File: src/rtl/load_store_unit_if.sv
// Request/response and 32-bit memory bus bundle for the load/store unit.
// Handshakes: a request transfers on a rising edge where req_valid && req_ready; a bus beat completes on a rising edge where bus_req && bus_ack.
interface load_store_unit_if #(
    parameter int ADDR_W = 32
);
    logic              req_valid;
    logic              req_ready;
    logic              mem_rw;
    logic [2:0]        size_type;
    logic [ADDR_W-1:0] addr;
    logic [63:0]       wdata;
    logic              resp_valid;
    logic [63:0]       rdata;
    logic              misaligned;
    logic              bus_req;
    logic              bus_we;
    logic [ADDR_W-1:0] bus_addr;
    logic [3:0]        bus_be;
    logic [31:0]       bus_wdata;
    logic              bus_ack;
    logic [31:0]       bus_rdata;

    // master: the unit itself (serves requests, masters the memory bus)
    modport master (
        input  req_valid, mem_rw, size_type, addr, wdata, bus_ack, bus_rdata,
        output req_ready, resp_valid, rdata, misaligned,
        output bus_req, bus_we, bus_addr, bus_be, bus_wdata
    );

    // slave: the environment (requester plus memory)
    modport slave (
        output req_valid, mem_rw, size_type, addr, wdata, bus_ack, bus_rdata,
        input  req_ready, resp_valid, rdata, misaligned,
        input  bus_req, bus_we, bus_addr, bus_be, bus_wdata
    );
endinterface

File: src/rtl/load_store_unit.sv
// Load/store unit: one request per handshake, executed as one or two beats on a 32-bit req/ack bus
// with byte enables, store lane replication and sign/zero-extended 64-bit load results.
module load_store_unit #(
    parameter int ADDR_W = 32
) (
    input  logic              clk,
    input  logic              rst_n,
    load_store_unit_if.master lsu,
    output logic [1:0]        state_dbg
);
    typedef enum logic [1:0] {
        IDLE  = 2'd0,
        BEAT0 = 2'd1,
        BEAT1 = 2'd2,
        RESP  = 2'd3
    } state_t;

    state_t            state;
    logic              lat_rw;
    logic [2:0]        lat_size;
    logic [1:0]        lat_off;
    logic [31:0]       lat_whi;
    logic              bus_req_r;
    logic              bus_we_r;
    logic [ADDR_W-1:0] bus_addr_r;
    logic [3:0]        bus_be_r;
    logic [31:0]       bus_wdata_r;
    logic              resp_valid_r;
    logic              misaligned_r;
    logic [63:0]       rdata_r;

    logic              is_misaligned;
    logic [3:0]        be_next;
    logic [31:0]       wdata_next;
    logic [31:0]       lane_data;
    logic [63:0]       load_ext;

    // Decode of the incoming request, used only on the accept edge
    always_comb begin
        is_misaligned = 1'b0;
        be_next       = 4'b1111;
        wdata_next    = lsu.wdata[31:0];
        case (lsu.size_type[1:0])
            2'b10: begin
                be_next    = 4'b0001 << lsu.addr[1:0];
                wdata_next = {4{lsu.wdata[7:0]}};
            end
            2'b01: begin
                is_misaligned = lsu.addr[0];
                be_next       = 4'b0011 << lsu.addr[1:0];
                wdata_next    = {2{lsu.wdata[15:0]}};
            end
            2'b00:   is_misaligned = |lsu.addr[1:0];
            default: is_misaligned = |lsu.addr[2:0];
        endcase
    end

    // Single-beat load result; doubles bypass this and store raw halves
    always_comb begin
        lane_data = lsu.bus_rdata >> {lat_off, 3'b000};
        case (lat_size[1:0])
            2'b10:   load_ext = {{56{lat_size[2] & lane_data[7]}}, lane_data[7:0]};
            2'b01:   load_ext = {{48{lat_size[2] & lane_data[15]}}, lane_data[15:0]};
            default: load_ext = {{32{lat_size[2] & lane_data[31]}}, lane_data};
        endcase
    end

    always_ff @(posedge clk or negedge rst_n) begin
        if (!rst_n) begin
            state        <= IDLE;
            lat_rw       <= 1'b0;
            lat_size     <= 3'd0;
            lat_off      <= 2'd0;
            lat_whi      <= 32'd0;
            bus_req_r    <= 1'b0;
            bus_we_r     <= 1'b0;
            bus_addr_r   <= '0;
            bus_be_r     <= 4'd0;
            bus_wdata_r  <= 32'd0;
            resp_valid_r <= 1'b0;
            misaligned_r <= 1'b0;
            rdata_r      <= 64'd0;
        end else begin
            case (state)
                IDLE: begin
                    if (lsu.req_valid) begin
                        lat_rw       <= lsu.mem_rw;
                        lat_size     <= lsu.size_type;
                        lat_off      <= lsu.addr[1:0];
                        lat_whi      <= lsu.wdata[63:32];
                        rdata_r      <= 64'd0;
                        misaligned_r <= is_misaligned;
                        if (is_misaligned) begin
                            state        <= RESP;
                            resp_valid_r <= 1'b1;
                        end else begin
                            state       <= BEAT0;
                            bus_req_r   <= 1'b1;
                            bus_we_r    <= lsu.mem_rw;
                            bus_addr_r  <= {lsu.addr[ADDR_W-1:2], 2'b00};
                            bus_be_r    <= be_next;
                            bus_wdata_r <= wdata_next;
                        end
                    end
                end
                BEAT0: begin
                    if (lsu.bus_ack) begin
                        if (lat_size[1:0] == 2'b11) begin
                            state       <= BEAT1;
                            bus_addr_r  <= bus_addr_r + ADDR_W'(4);
                            bus_wdata_r <= lat_whi;
                            if (!lat_rw) rdata_r[31:0] <= lsu.bus_rdata;
                        end else begin
                            state        <= RESP;
                            bus_req_r    <= 1'b0;
                            bus_we_r     <= 1'b0;
                            bus_be_r     <= 4'd0;
                            bus_wdata_r  <= 32'd0;
                            resp_valid_r <= 1'b1;
                            if (!lat_rw) rdata_r <= load_ext;
                        end
                    end
                end
                BEAT1: begin
                    if (lsu.bus_ack) begin
                        state        <= RESP;
                        bus_req_r    <= 1'b0;
                        bus_we_r     <= 1'b0;
                        bus_be_r     <= 4'd0;
                        bus_wdata_r  <= 32'd0;
                        resp_valid_r <= 1'b1;
                        if (!lat_rw) rdata_r[63:32] <= lsu.bus_rdata;
                    end
                end
                default: begin
                    state        <= IDLE;
                    resp_valid_r <= 1'b0;
                    misaligned_r <= 1'b0;
                end
            endcase
        end
    end

    assign lsu.req_ready  = (state == IDLE);
    assign lsu.resp_valid = resp_valid_r;
    assign lsu.rdata      = rdata_r;
    assign lsu.misaligned = misaligned_r;
    assign lsu.bus_req    = bus_req_r;
    assign lsu.bus_we     = bus_we_r;
    assign lsu.bus_addr   = bus_addr_r;
    assign lsu.bus_be     = bus_be_r;
    assign lsu.bus_wdata  = bus_wdata_r;
    assign state_dbg      = state;
endmodule

File: src/flat_wrapper.sv
// flat-port wrapper written by rule: the top's interface ports become plain ports
module load_store_unit_flat 
#(
    parameter int ADDR_W = 32
)
  (clk, rst_n, state_dbg, lsu_req_valid, lsu_mem_rw, lsu_size_type, lsu_addr, lsu_wdata, lsu_bus_ack, lsu_bus_rdata, lsu_req_ready, lsu_resp_valid, lsu_rdata, lsu_misaligned, lsu_bus_req, lsu_bus_we, lsu_bus_addr, lsu_bus_be, lsu_bus_wdata);
  load_store_unit_if #(.ADDR_W(ADDR_W)) lsu_i ();
  input  logic clk;
  input  logic rst_n;
  output logic [1:0] state_dbg;
  input wire logic [$bits(lsu_i.req_valid)-1:0] lsu_req_valid;
  input wire logic [$bits(lsu_i.mem_rw)-1:0] lsu_mem_rw;
  input wire logic [$bits(lsu_i.size_type)-1:0] lsu_size_type;
  input wire logic [$bits(lsu_i.addr)-1:0] lsu_addr;
  input wire logic [$bits(lsu_i.wdata)-1:0] lsu_wdata;
  input wire logic [$bits(lsu_i.bus_ack)-1:0] lsu_bus_ack;
  input wire logic [$bits(lsu_i.bus_rdata)-1:0] lsu_bus_rdata;
  output wire logic [$bits(lsu_i.req_ready)-1:0] lsu_req_ready;
  output wire logic [$bits(lsu_i.resp_valid)-1:0] lsu_resp_valid;
  output wire logic [$bits(lsu_i.rdata)-1:0] lsu_rdata;
  output wire logic [$bits(lsu_i.misaligned)-1:0] lsu_misaligned;
  output wire logic [$bits(lsu_i.bus_req)-1:0] lsu_bus_req;
  output wire logic [$bits(lsu_i.bus_we)-1:0] lsu_bus_we;
  output wire logic [$bits(lsu_i.bus_addr)-1:0] lsu_bus_addr;
  output wire logic [$bits(lsu_i.bus_be)-1:0] lsu_bus_be;
  output wire logic [$bits(lsu_i.bus_wdata)-1:0] lsu_bus_wdata;
  assign lsu_i.req_valid = lsu_req_valid;
  assign lsu_i.mem_rw = lsu_mem_rw;
  assign lsu_i.size_type = lsu_size_type;
  assign lsu_i.addr = lsu_addr;
  assign lsu_i.wdata = lsu_wdata;
  assign lsu_i.bus_ack = lsu_bus_ack;
  assign lsu_i.bus_rdata = lsu_bus_rdata;
  assign lsu_req_ready = lsu_i.req_ready;
  assign lsu_resp_valid = lsu_i.resp_valid;
  assign lsu_rdata = lsu_i.rdata;
  assign lsu_misaligned = lsu_i.misaligned;
  assign lsu_bus_req = lsu_i.bus_req;
  assign lsu_bus_we = lsu_i.bus_we;
  assign lsu_bus_addr = lsu_i.bus_addr;
  assign lsu_bus_be = lsu_i.bus_be;
  assign lsu_bus_wdata = lsu_i.bus_wdata;
  load_store_unit #(.ADDR_W(ADDR_W)) u_core (.clk(clk), .rst_n(rst_n), .lsu(lsu_i), .state_dbg(state_dbg));
endmodule
File: config.mk
export PLATFORM = ihp-sg13g2
export DESIGN_NAME = load_store_unit_flat
export DESIGN_NICKNAME = d
export VERILOG_FILES = /design/src/rtl/load_store_unit_if.sv /design/src/rtl/load_store_unit.sv /design/src/flat_wrapper.sv
export SDC_FILE = /design/constraint.sdc
export NUM_CORES = 1
export LEC_CHECK = 0
export BUFFER_PORTS_ARGS = -buffer_cell sg13g2_buf_2
export CAP_MARGIN = 30
export CELL_PAD_IN_SITES_DETAIL_PLACEMENT = 1
export CELL_PAD_IN_SITES_GLOBAL_PLACEMENT = 1
export CORE_ASPECT_RATIO = 1.4
export CORE_MARGIN = 20
export CORE_UTILIZATION = 38
export DETAILED_ROUTE_END_ITERATION = 10
export PLACE_DENSITY = 0.76
export RECOVER_POWER = 25
export SYNTH_ARGS = -nofsm -noshare
export SYNTH_HDL_FRONTEND = slang
export SYNTH_SLANG_ARGS = --single-unit
File: constraint.sdc
create_clock -name clk -period 1.15 [get_ports clk]
set_input_delay 0.115 -clock clk [delete_from_list [all_inputs] [get_ports clk]]
set_output_delay 0.115 -clock clk [all_outputs]
set_load 0.1 [all_outputs]
==> impl_metrics.yaml, run 1 <==
placed_design:
  dp_hpwl_um: 43500
  post-place-ws_ps: -150
  dp.cells: 1517
  gp_congestion: 0.587
  place_area_mm2: 0.0220
  io_buffer_count: 272
route:
  route.antenna.remaining_nets: 0
  via_per_inst: 6.63
  first_pass_iters: 4
  wire_per_inst_um: 38.1
  drt-total-wl_um: 65200
  num_vias: 11300
  drt_iter0_markers: 998
  drc_errors: 0
worst_setup_path:
  cp_data_arrival_time_ps: 1600
  start_kind: "flop"
  crit_required_ps: 1410
  cp_num_buf_inv: 3
  crit_fanout: 4
  worst-r2r-cell-count: 8
  crit_top_cell: "buf_2"
  cp_slowest_cell: "nor4_2"
  crit_type: "reg -> reg"
  critical-path-top-delay-family: "simple AND/OR/NAND/NOR gates"
  crit_path_end_kind: "flop"
  worstPathCellList: "nand4_1 > buf_4 > nor4_2 > buf_2 > buf_2 > nand2_2 > o21ai_1 > a22oi_1"
  cp.depth: 8
  max_stage_delay_ps: 190
synth:
  avgSynthCellArea_um2: 16.4
  post-synth-top-count-cell: "dfrbpq_1"
  syn_area_mm2: 0.0174
  ys_types: 36
  yosysSeqAreaShare_pct: 48.9
  yosysTopAreaCellShare_pct: 48.9
  synth_flop_cell: "dfrbpq_1"
  yosys_warnings: 1
  yosys-top-cells-count: "174 x dfrbpq_1, 139 x o21ai_1, 106 x a21oi_1"
  synthTopCellsByArea: "dfrbpq_1 49%, mux2_1 8.0%, o21ai_1 7.2%"
  synth_cells: 1063
  yosysTopAreaCell: "dfrbpq_1"
  ys_seq_elements: 174
run_status:
  status: "finished, violations left"
  violations: "fanout limit, setup timing"
global_routing:
  grt_pass1_vias: 11200
  antenna_found_initial: 0
  globalRouteTotalUtil_pct: 12.3
  grt_max_degree: 17
  grt_overflow: 0
  grt_pass1_wl_um: 89300
finish:
  fin_area_mm2: 0.0267
  drive_above_1_share_pct: 34.0
  utilization_pct: 59.3
  final_cells: 1713
  fin_nets: 1837
  area_growth_pct: 52.9
  diodes: 0
clock_network:
  clk_latency_ps: 390
  cts.clk_slew.worst_paths_ps: 30
  cts_tree: "built"
  cts_buffer_depth: 3
  cts_sinks: 174
  cts_root_buf: "buf_8"
  htreeDepth: 5
  cts_buffers: 49
sta:
  min_period_ps: 1340
  drv_fanout: 1
  timing.fmax_ghz: 0.747
  skew_ps: 24.3
  relSlewSlack_pct: 89.1
  drv_slew: 0
  hold_ws_ps: 16.6
  final-hold-violation-count: 0
  rsz0062_at_grt: "yes"
  setup_ws_ps: -189
  tightest_slew_ps: 274
  setup_viol: 129
  fin_crit_sh_pct: 116
  finalSetupTns_ps: -9020
die:
  die_height_um: 294
  row_count: 66
  taps: 0
  start_util_pct: 38.7
  core_area_mm2: 0.0450
  die_w_um: 221
  boundaryPins: 275
  fp.dieArea_mm2: 0.0649
min_path:
  hp-class: "in -> reg"
  holdPathStages: 3
pwr:
  power.leakage_nw: 1220
  power_mw: 40.1
  power_density_mw_per_mm2: 1500
  ir_drop_mv: 34.7
job:
  cap_violations: 0
-- final cells by class --
type | instances | area [µm²]
Clock buffer | 49 | 1500
Fill cell | 2888 | 18300
Tie cell | 2 | 14.5
Multi-Input combinational cell | 731 | 7950
Timing Repair Buffer | 691 | 8280
Inverter | 52 | 287
Clock inverter | 14 | 76.2
Sequential cell | 174 | 8570
-- kinds of logic (layout without fill, tap and decap cells) --
kind of cell              count (synthesis)  after routing  share of synthesized area (%)
and+or+nand+nor                         297            297                           14.7
DFF                                     174            174                           48.9
muxes                                    78             78                           8.23
other                                     1              2                         0.0416
AOI/OAI and AO/OA                       354            354                           20.6
buffers and inverters                   157            806                           7.36
xor gates and xnor gates                  2              2                          0.166
-- layout by cell type, fill, tap and decap left out, drive strengths merged --
| cell | count |
|---|---|
| a21o | 16 |
| a21oi | 110 |
| a221oi | 40 |
| a22oi | 49 |
| and2 | 43 |
| and3 | 6 |
| and4 | 2 |
| buf | 649 |
| dfrbpq | 174 |
| dlygate4sd3 | 91 |
| inv | 66 |
| mux2 | 77 |
| mux4 | 1 |
| nand2 | 85 |
| nand2b | 10 |
| nand3 | 20 |
| nand3b | 2 |
| nand4 | 11 |
| nor2 | 73 |
| nor2b | 10 |
| nor3 | 12 |
| nor4 | 11 |
| o21ai | 139 |
| or2 | 9 |
| or3 | 1 |
| or4 | 2 |
| tielo | 2 |
| xnor2 | 2 |
-- final timing paths --
kind / startpoint / end / slack [ps]
min reg2reg: u_core.lsu.bus_wdata[24] / u_core.lsu.bus_wdata[24] / 290
min in group asynchronous: rst_n / u_core.lsu.rdata[8] / 410
max: u_core.lsu.bus_addr[11] / u_core.lsu.bus_addr[20] / -190
max in group asynchronous: rst_n / u_core.lat_whi[4] / -50
max reg2reg: u_core.lsu.bus_addr[11] / u_core.lsu.bus_addr[20] / -190
min: lsu_addr[2] / u_core.lsu.bus_addr[2] / 20
-- sequential cells by signal (all words and copies together), names as in the netlist, 2 cells and up --
name                  count
u_core.lat_off            2
u_core.lat_size           3
u_core.lat_whi           32
u_core.lsu.bus_addr      30
u_core.lsu.bus_be         4
u_core.lsu.bus_wdata     32
u_core.lsu.rdata         64
u_core.state_dbg          2
-- power breakdown --
group / switching [mW] / internal (mW)
Clock: 2.18 / 4.17
Combinational: 13.5 / 7.14
Sequential: 1.20 / 11.9
-- worst register-to-register path, delay by kind of cell, from the launching register on --
kind,cells,stage delay (ps)
compound gates,2,270
buf+inv,3,360
simple gates,3,400
flops,1,180
-- timing repair --
item,CTS,global route
hold buffers,81,10
endpoints found under the setup margin,123,129
resized for setup,90,90
pin swaps,44,79
endpoints found under the hold margin,93,10
setup buffers,28,19
-- per-layer routing --
layer	GRT usage, %	up-vias	part of all wire, %	wire length [µm]
Metal1	-	5198	-	-
Metal2	33.1	5653	55	35900
Metal3	17.1	494	39	25400
Metal4	0.809	4	5.9	3880
Metal5	0	-	0.015	10
No activity file was read; power rests on OpenSTA's default activity.
==> run 2: changes to the inputs <==
RECOVER_POWER = 50   (was 25)
==> run 2 against run 1 <==
The run still ends with fanout limit, setup timing unresolved. Utilization hardly changed. Die area stayed put. Sequential cell count stayed put. Setup slack worse by 0.66 ps. Via count is 0.16% higher. Global-route usage stayed put. First-iteration DRC count is 1.7% lower. Wire length hardly changed. Highest routed layer unchanged.
==> impl_metrics.yaml, run 2 (synthesis gave the netlist of run 1 again) <==
run_status:
  status: "finished, violations left"
  violations: "fanout limit, setup timing"
clock_network:
  cts_buffers: 49
  cts_buffer_depth: 3
  htreeDepth: 5
  cts_sinks: 174
  clk_latency_ps: 390
  cts_root_buf: "buf_8"
  cts_tree: "built"
  cts.clk_slew.worst_paths_ps: 30
worst_setup_path:
  crit_type: "reg -> reg"
  cp_data_arrival_time_ps: 1600
  startpoint: "u_core.lsu.bus_addr[11]"
  r2r-start: "u_core.lsu.bus_addr[11]"
  crit_required_ps: 1410
  worst-r2r-cell-count: 8
  crit_path_end_kind: "flop"
  crit_fanout: 4
  r2r-end: "u_core.lsu.bus_addr[20]"
  start_kind: "flop"
  r2r_slack_ps: -190
min_path:
  hp-class: "in -> reg"
  holdPathEnd: "u_core.lsu.rdata[41]"
  holdPathStages: 3
  holdCritStartpoint: "lsu_bus_rdata[9]"
finish:
  final_cell_mix: "324 x buf_2, 180 x buf_1, 149 x dfrbpq_1"
  multi_input_area_mm2: 0.00795
  layout_commonest_cell: "buf_2"
  area_growth_pct: 52.9
  largest_register_ffs: 64
  fillers: 2888
  fin_nets: 1837
  drive_above_1_share_pct: 33.7
  diodes: 0
  seqCellArea_mm2: 0.00857
route:
  wire_per_inst_um: 38.1
  via_per_inst: 6.64
  route.antenna.remaining_nets: 0
  first_pass_iters: 7
  num_vias: 11400
  drt_iter0_markers: 981
  drc_errors: 0
  drt-total-wl_um: 65200
pwr:
  power_density_mw_per_mm2: 1500
  power_mw: 40.1
  ir_drop_mv: 34.7
  power.leakage_nw: 1220
sta:
  drv_slew: 0
  setup_viol: 128
  setup_ws_ps: -190
  final-hold-violation-count: 0
  hold_ws_ps: 15.6
  tightest_slew_ps: 431
  drv_fanout: 1
  timing.fmax_ghz: 0.746
  skew_ps: 24.7
  fin_crit_sh_pct: 117
  min_period_ps: 1340
  rsz0062_at_grt: "yes"
  relSlewSlack_pct: 82.8
die:
  taps: 0
  die_w_um: 221
  boundaryPins: 275
  row_count: 66
  die_height_um: 294
  core_area_mm2: 0.0450
  start_util_pct: 38.7
  fp.dieArea_mm2: 0.0649
placed_design:
  dp_hpwl_um: 43500
  gp_congestion: 0.587
  io_buffer_count: 272
global_routing:
  grt_pass1_vias: 11200
  grt_max_degree: 17
  top_usage_layer: "Metal2"
  grt_use_metal2_pct: 33.1
  metal3_usage_pct: 17.1
  globalRouteTotalUtil_pct: 12.3
  grt_use_metal4_pct: 0.809
  grt_overflow: 0
  grt_pass1_wl_um: 89300
  antenna_found_initial: 0
job:
  cap_violations: 0
-- run 2: final cells by class --
| type | count | share of cell area, % |
|---|---|---|
| clock buffers | 49 | 5.64 |
| inverters | 52 | 1.07 |
| multi-input cells | 731 | 29.8 |
| tie cells | 2 | 0.0544 |
| clock inverters | 14 | 0.286 |
| repair buffers | 691 | 31.0 |
| flip-flops and latches | 174 | 32.1 |
-- run 2: per-stage QoR --
stage / setup WS (ps) / area, µm² / setup TNS, ps / utilization (%) / std cells
3_3_place_gp: -116 / 22000 / -5410 / 48.8 / 1517
5_1_grt: -266 / 26700 / -21340 / 59.2 / 1713
6_report: -190 / 26700 / -8960 / 59.2 / 1713
4_1_cts: -80.7 / 25800 / -1900 / 57.4 / 1688
2_1_floorplan: -360 / 18100 / -29900 / - / 1064
3_5_place_dp: -150 / 22000 / -7940 / 48.8 / 1517
-- run 2: where the power goes --
group | internal (mW) | total (mW) | switching, mW
Combinational | 7.13 | 20.6 | 13.5
Clock | 4.17 | 6.35 | 2.18
Sequential | 11.9 | 13.1 | 1.20
Total | 23.2 | 40.1 | 16.8
-- run 2: how the worst max path moves through the flow --
stage / end / slack, ps
2_1_floorplan: u_core.lsu.bus_addr[30] / -360
6_report: u_core.lsu.bus_addr[20] / -190
3_3_place_gp: u_core.lsu.bus_addr[23] / -120
4_1_cts: u_core.lsu.bus_addr[21] / -80
5_1_grt: u_core.lsu.bus_wdata[12] / -270
3_5_place_dp: u_core.lsu.bus_addr[21] / -150
-- run 2: layer usage --
layer   wire [µm]  vias to the layer above
Metal1          -                     5197
Metal2      35900                     5657
Metal3      25400                      511
Metal4       3960                        2
Metal5          5                        -
-- run 2: timing repair --
| action | CTS | global route |
|---|---|---|
| pin swaps | 44 | 79 |
| endpoints found under the setup margin | 123 | 129 |
| resized for setup | 90 | 90 |
| setup buffers | 28 | 19 |
| hold buffers | 81 | 10 |
| endpoints found under the hold margin | 93 | 10 |
| gates cloned | 0 | 0 |
-- run 2: critical path, stage by stage (launching register included) --
cell	delay (ps)
dfrbpq_2	180
nand4_1	120
buf_4	120
nor4_2	190
buf_2	150
buf_2	90
nand2_2	90
o21ai_1	160
a22oi_1	110
==> run 3: changes to the inputs <==
CORE_MARGIN = 35   (was 20)
==> run 3 against run 2 <==
The run still ends with fanout limit, setup timing unresolved. First-iteration DRC count grew 1.1%. Sequential power barely moved. Cell area up 1.4%. Clock-buffer cell count stayed put. Utilization is 0.67 points higher. Maximum frequency decreased by 1.9%. Via count fell by 0.43%. Setup slack worse by 26 ps. Sequential share of layout area down 0.47 points. Sequential cell count unchanged. Wire length grew 5.3%. Clock power hardly changed. Largest power group unchanged. Highest routed layer is now Metal4.
==> impl_metrics.yaml, run 3 (synthesis gave the netlist of run 1 again) <==
run_status:
  status: "finished, violations left"
  violations: "fanout limit, setup timing"
placed_design:
  dp_hpwl_um: 47900
  io_buffer_count: 272
  post-place-ws_ps: -214
  gp_congestion: 0.568
clock_network:
  cts_root_buf: "buf_8"
  cts.clk_slew.worst_paths_ps: 30
  cts_tree: "built"
  cts_buffer_depth: 3
  cts_buffers: 49
  htreeDepth: 5
  cts_sinks: 174
  clk_latency_ps: 390
global_routing:
  antenna_found_initial: 0
  grt_max_degree: 17
  grt_overflow: 0
  grt_pass1_vias: 11100
  grt_pass1_wl_um: 92400
  globalRouteTotalUtil_pct: 10.3
sta:
  skew_ps: 13.1
  fin_crit_sh_pct: 119
  setup_viol: 176
  relSlewSlack_pct: 88.6
  final-hold-violation-count: 0
  min_period_ps: 1370
  timing.fmax_ghz: 0.732
  setup_ws_ps: -216
  rsz0062_at_grt: "yes"
  hold_ws_ps: 34.9
  tightest_slew_ps: 286
  drv_slew: 0
  drv_fanout: 1
worst_setup_path:
  worstPathCellList: "nand4_1 > buf_2 > buf_8 > nor4_2 > buf_8 > buf_8 > buf_1 > nand3_1 > a21o_1 > a22oi_1"
  max_stage_delay_ps: 190
  start_kind: "flop"
  crit_fanout: 6
  crit_top_cell: "buf_8"
  critical-path-top-delay-family: "buffers and inverters"
  crit_type: "reg -> reg"
  cp_data_arrival_time_ps: 1620
  crit_path_end_kind: "flop"
  cp_num_buf_inv: 5
  cp_slowest_cell: "dfrbpq_2"
  crit_required_ps: 1400
job:
  cap_violations: 0
route:
  first_pass_iters: 6
  wl_metal3_um: 26700
  wl_metal4_um: 4030
  wire_per_inst_um: 39.5
  drt-total-wl_um: 68700
  route.antenna.remaining_nets: 0
  via_per_inst: 6.50
  drc_errors: 0
  metal2_length_um: 37900
  num_vias: 11300
  drt_iter0_markers: 992
die:
  taps: 0
  row_count: 66
  start_util_pct: 38.6
  die_w_um: 251
  boundaryPins: 275
  fp.dieArea_mm2: 0.0812
  die_height_um: 324
  core_area_mm2: 0.0451
finish:
  fin_nets: 1864
  drive_above_1_share_pct: 33.9
  area_growth_pct: 55.0
  final_cell_mix: "321 x buf_2, 191 x buf_1, 152 x dfrbpq_1"
  largest_register_ffs: 64
  diodes: 0
  layout_commonest_cell: "buf_2"
pwr:
  ir_drop_mv: 30.8
  power_density_mw_per_mm2: 1490
  power.leakage_nw: 1200
  power_mw: 40.3
min_path:
  hp-class: "in -> reg"
## run 3: report_power, final
group / internal [mW] / total, mW / switching [mW]
Clock: 4.17 / 6.37 / 2.20
Sequential: 11.9 / 13.1 / 1.16
Combinational: 7.34 / 20.8 / 13.5
## run 3: worst paths after layout
check                                            to                      from  cells past startpoint  slack, ps
max                         u_core.lsu.bus_addr[22]   u_core.lsu.bus_addr[11]                     10       -220
max in group asynchronous   u_core.lsu.bus_addr[11]                     rst_n                      5       -100
min reg2reg                u_core.lsu.bus_wdata[24]  u_core.lsu.bus_wdata[24]                      2        280
max reg2reg                 u_core.lsu.bus_addr[22]   u_core.lsu.bus_addr[11]                     10       -220
min                            u_core.lsu.rdata[46]         lsu_bus_rdata[14]                      3         30
min in group asynchronous      u_core.lsu.rdata[43]                     rst_n                      2        390
## run 3: routing by layer
metal   global-route usage (%)  share of wire, %
Metal3                    14.3                39
Metal4                    1.04               5.9
Metal5                       0                 0
Metal2                    27.5                55
## run 3: area by class of cell
class | count | area, µm²
clock buffers | 49 | 1500
repair buffers | 718 | 8630
tie cells | 2 | 14.5
clock inverters | 14 | 76.2
flip-flops and latches | 174 | 8560
fillers | 2926 | 18100
multi-input cells | 731 | 7970
inverters | 52 | 288
## run 3: repair_timing
item                                    4_1_cts  5_1_grt
pin swaps                                    76       53
setup buffers                                39       44
gates resized for setup                     138       78
hold buffers                                 97        2
gates cloned                                  0        0
hold endpoints to repair                    115        2
endpoints found under the setup margin      149      159
## run 3: stage by stage
step	utilization (%)	TNS, ps	instance area [µm²]	instances
CTS	58.2	-5030	26300	1704
detailed placement	48.5	-12130	21900	1506
global placement	48.5	-7320	21900	1506
finish	59.9	-11910	27000	1740
global route	59.9	-26040	27000	1740
floorplan	-	-29900	18100	1064
## run 3: tightest hold or removal path, stage by stage
cell	delay (ps)
buf_2	90
a21oi_1	100
o21ai_1	60
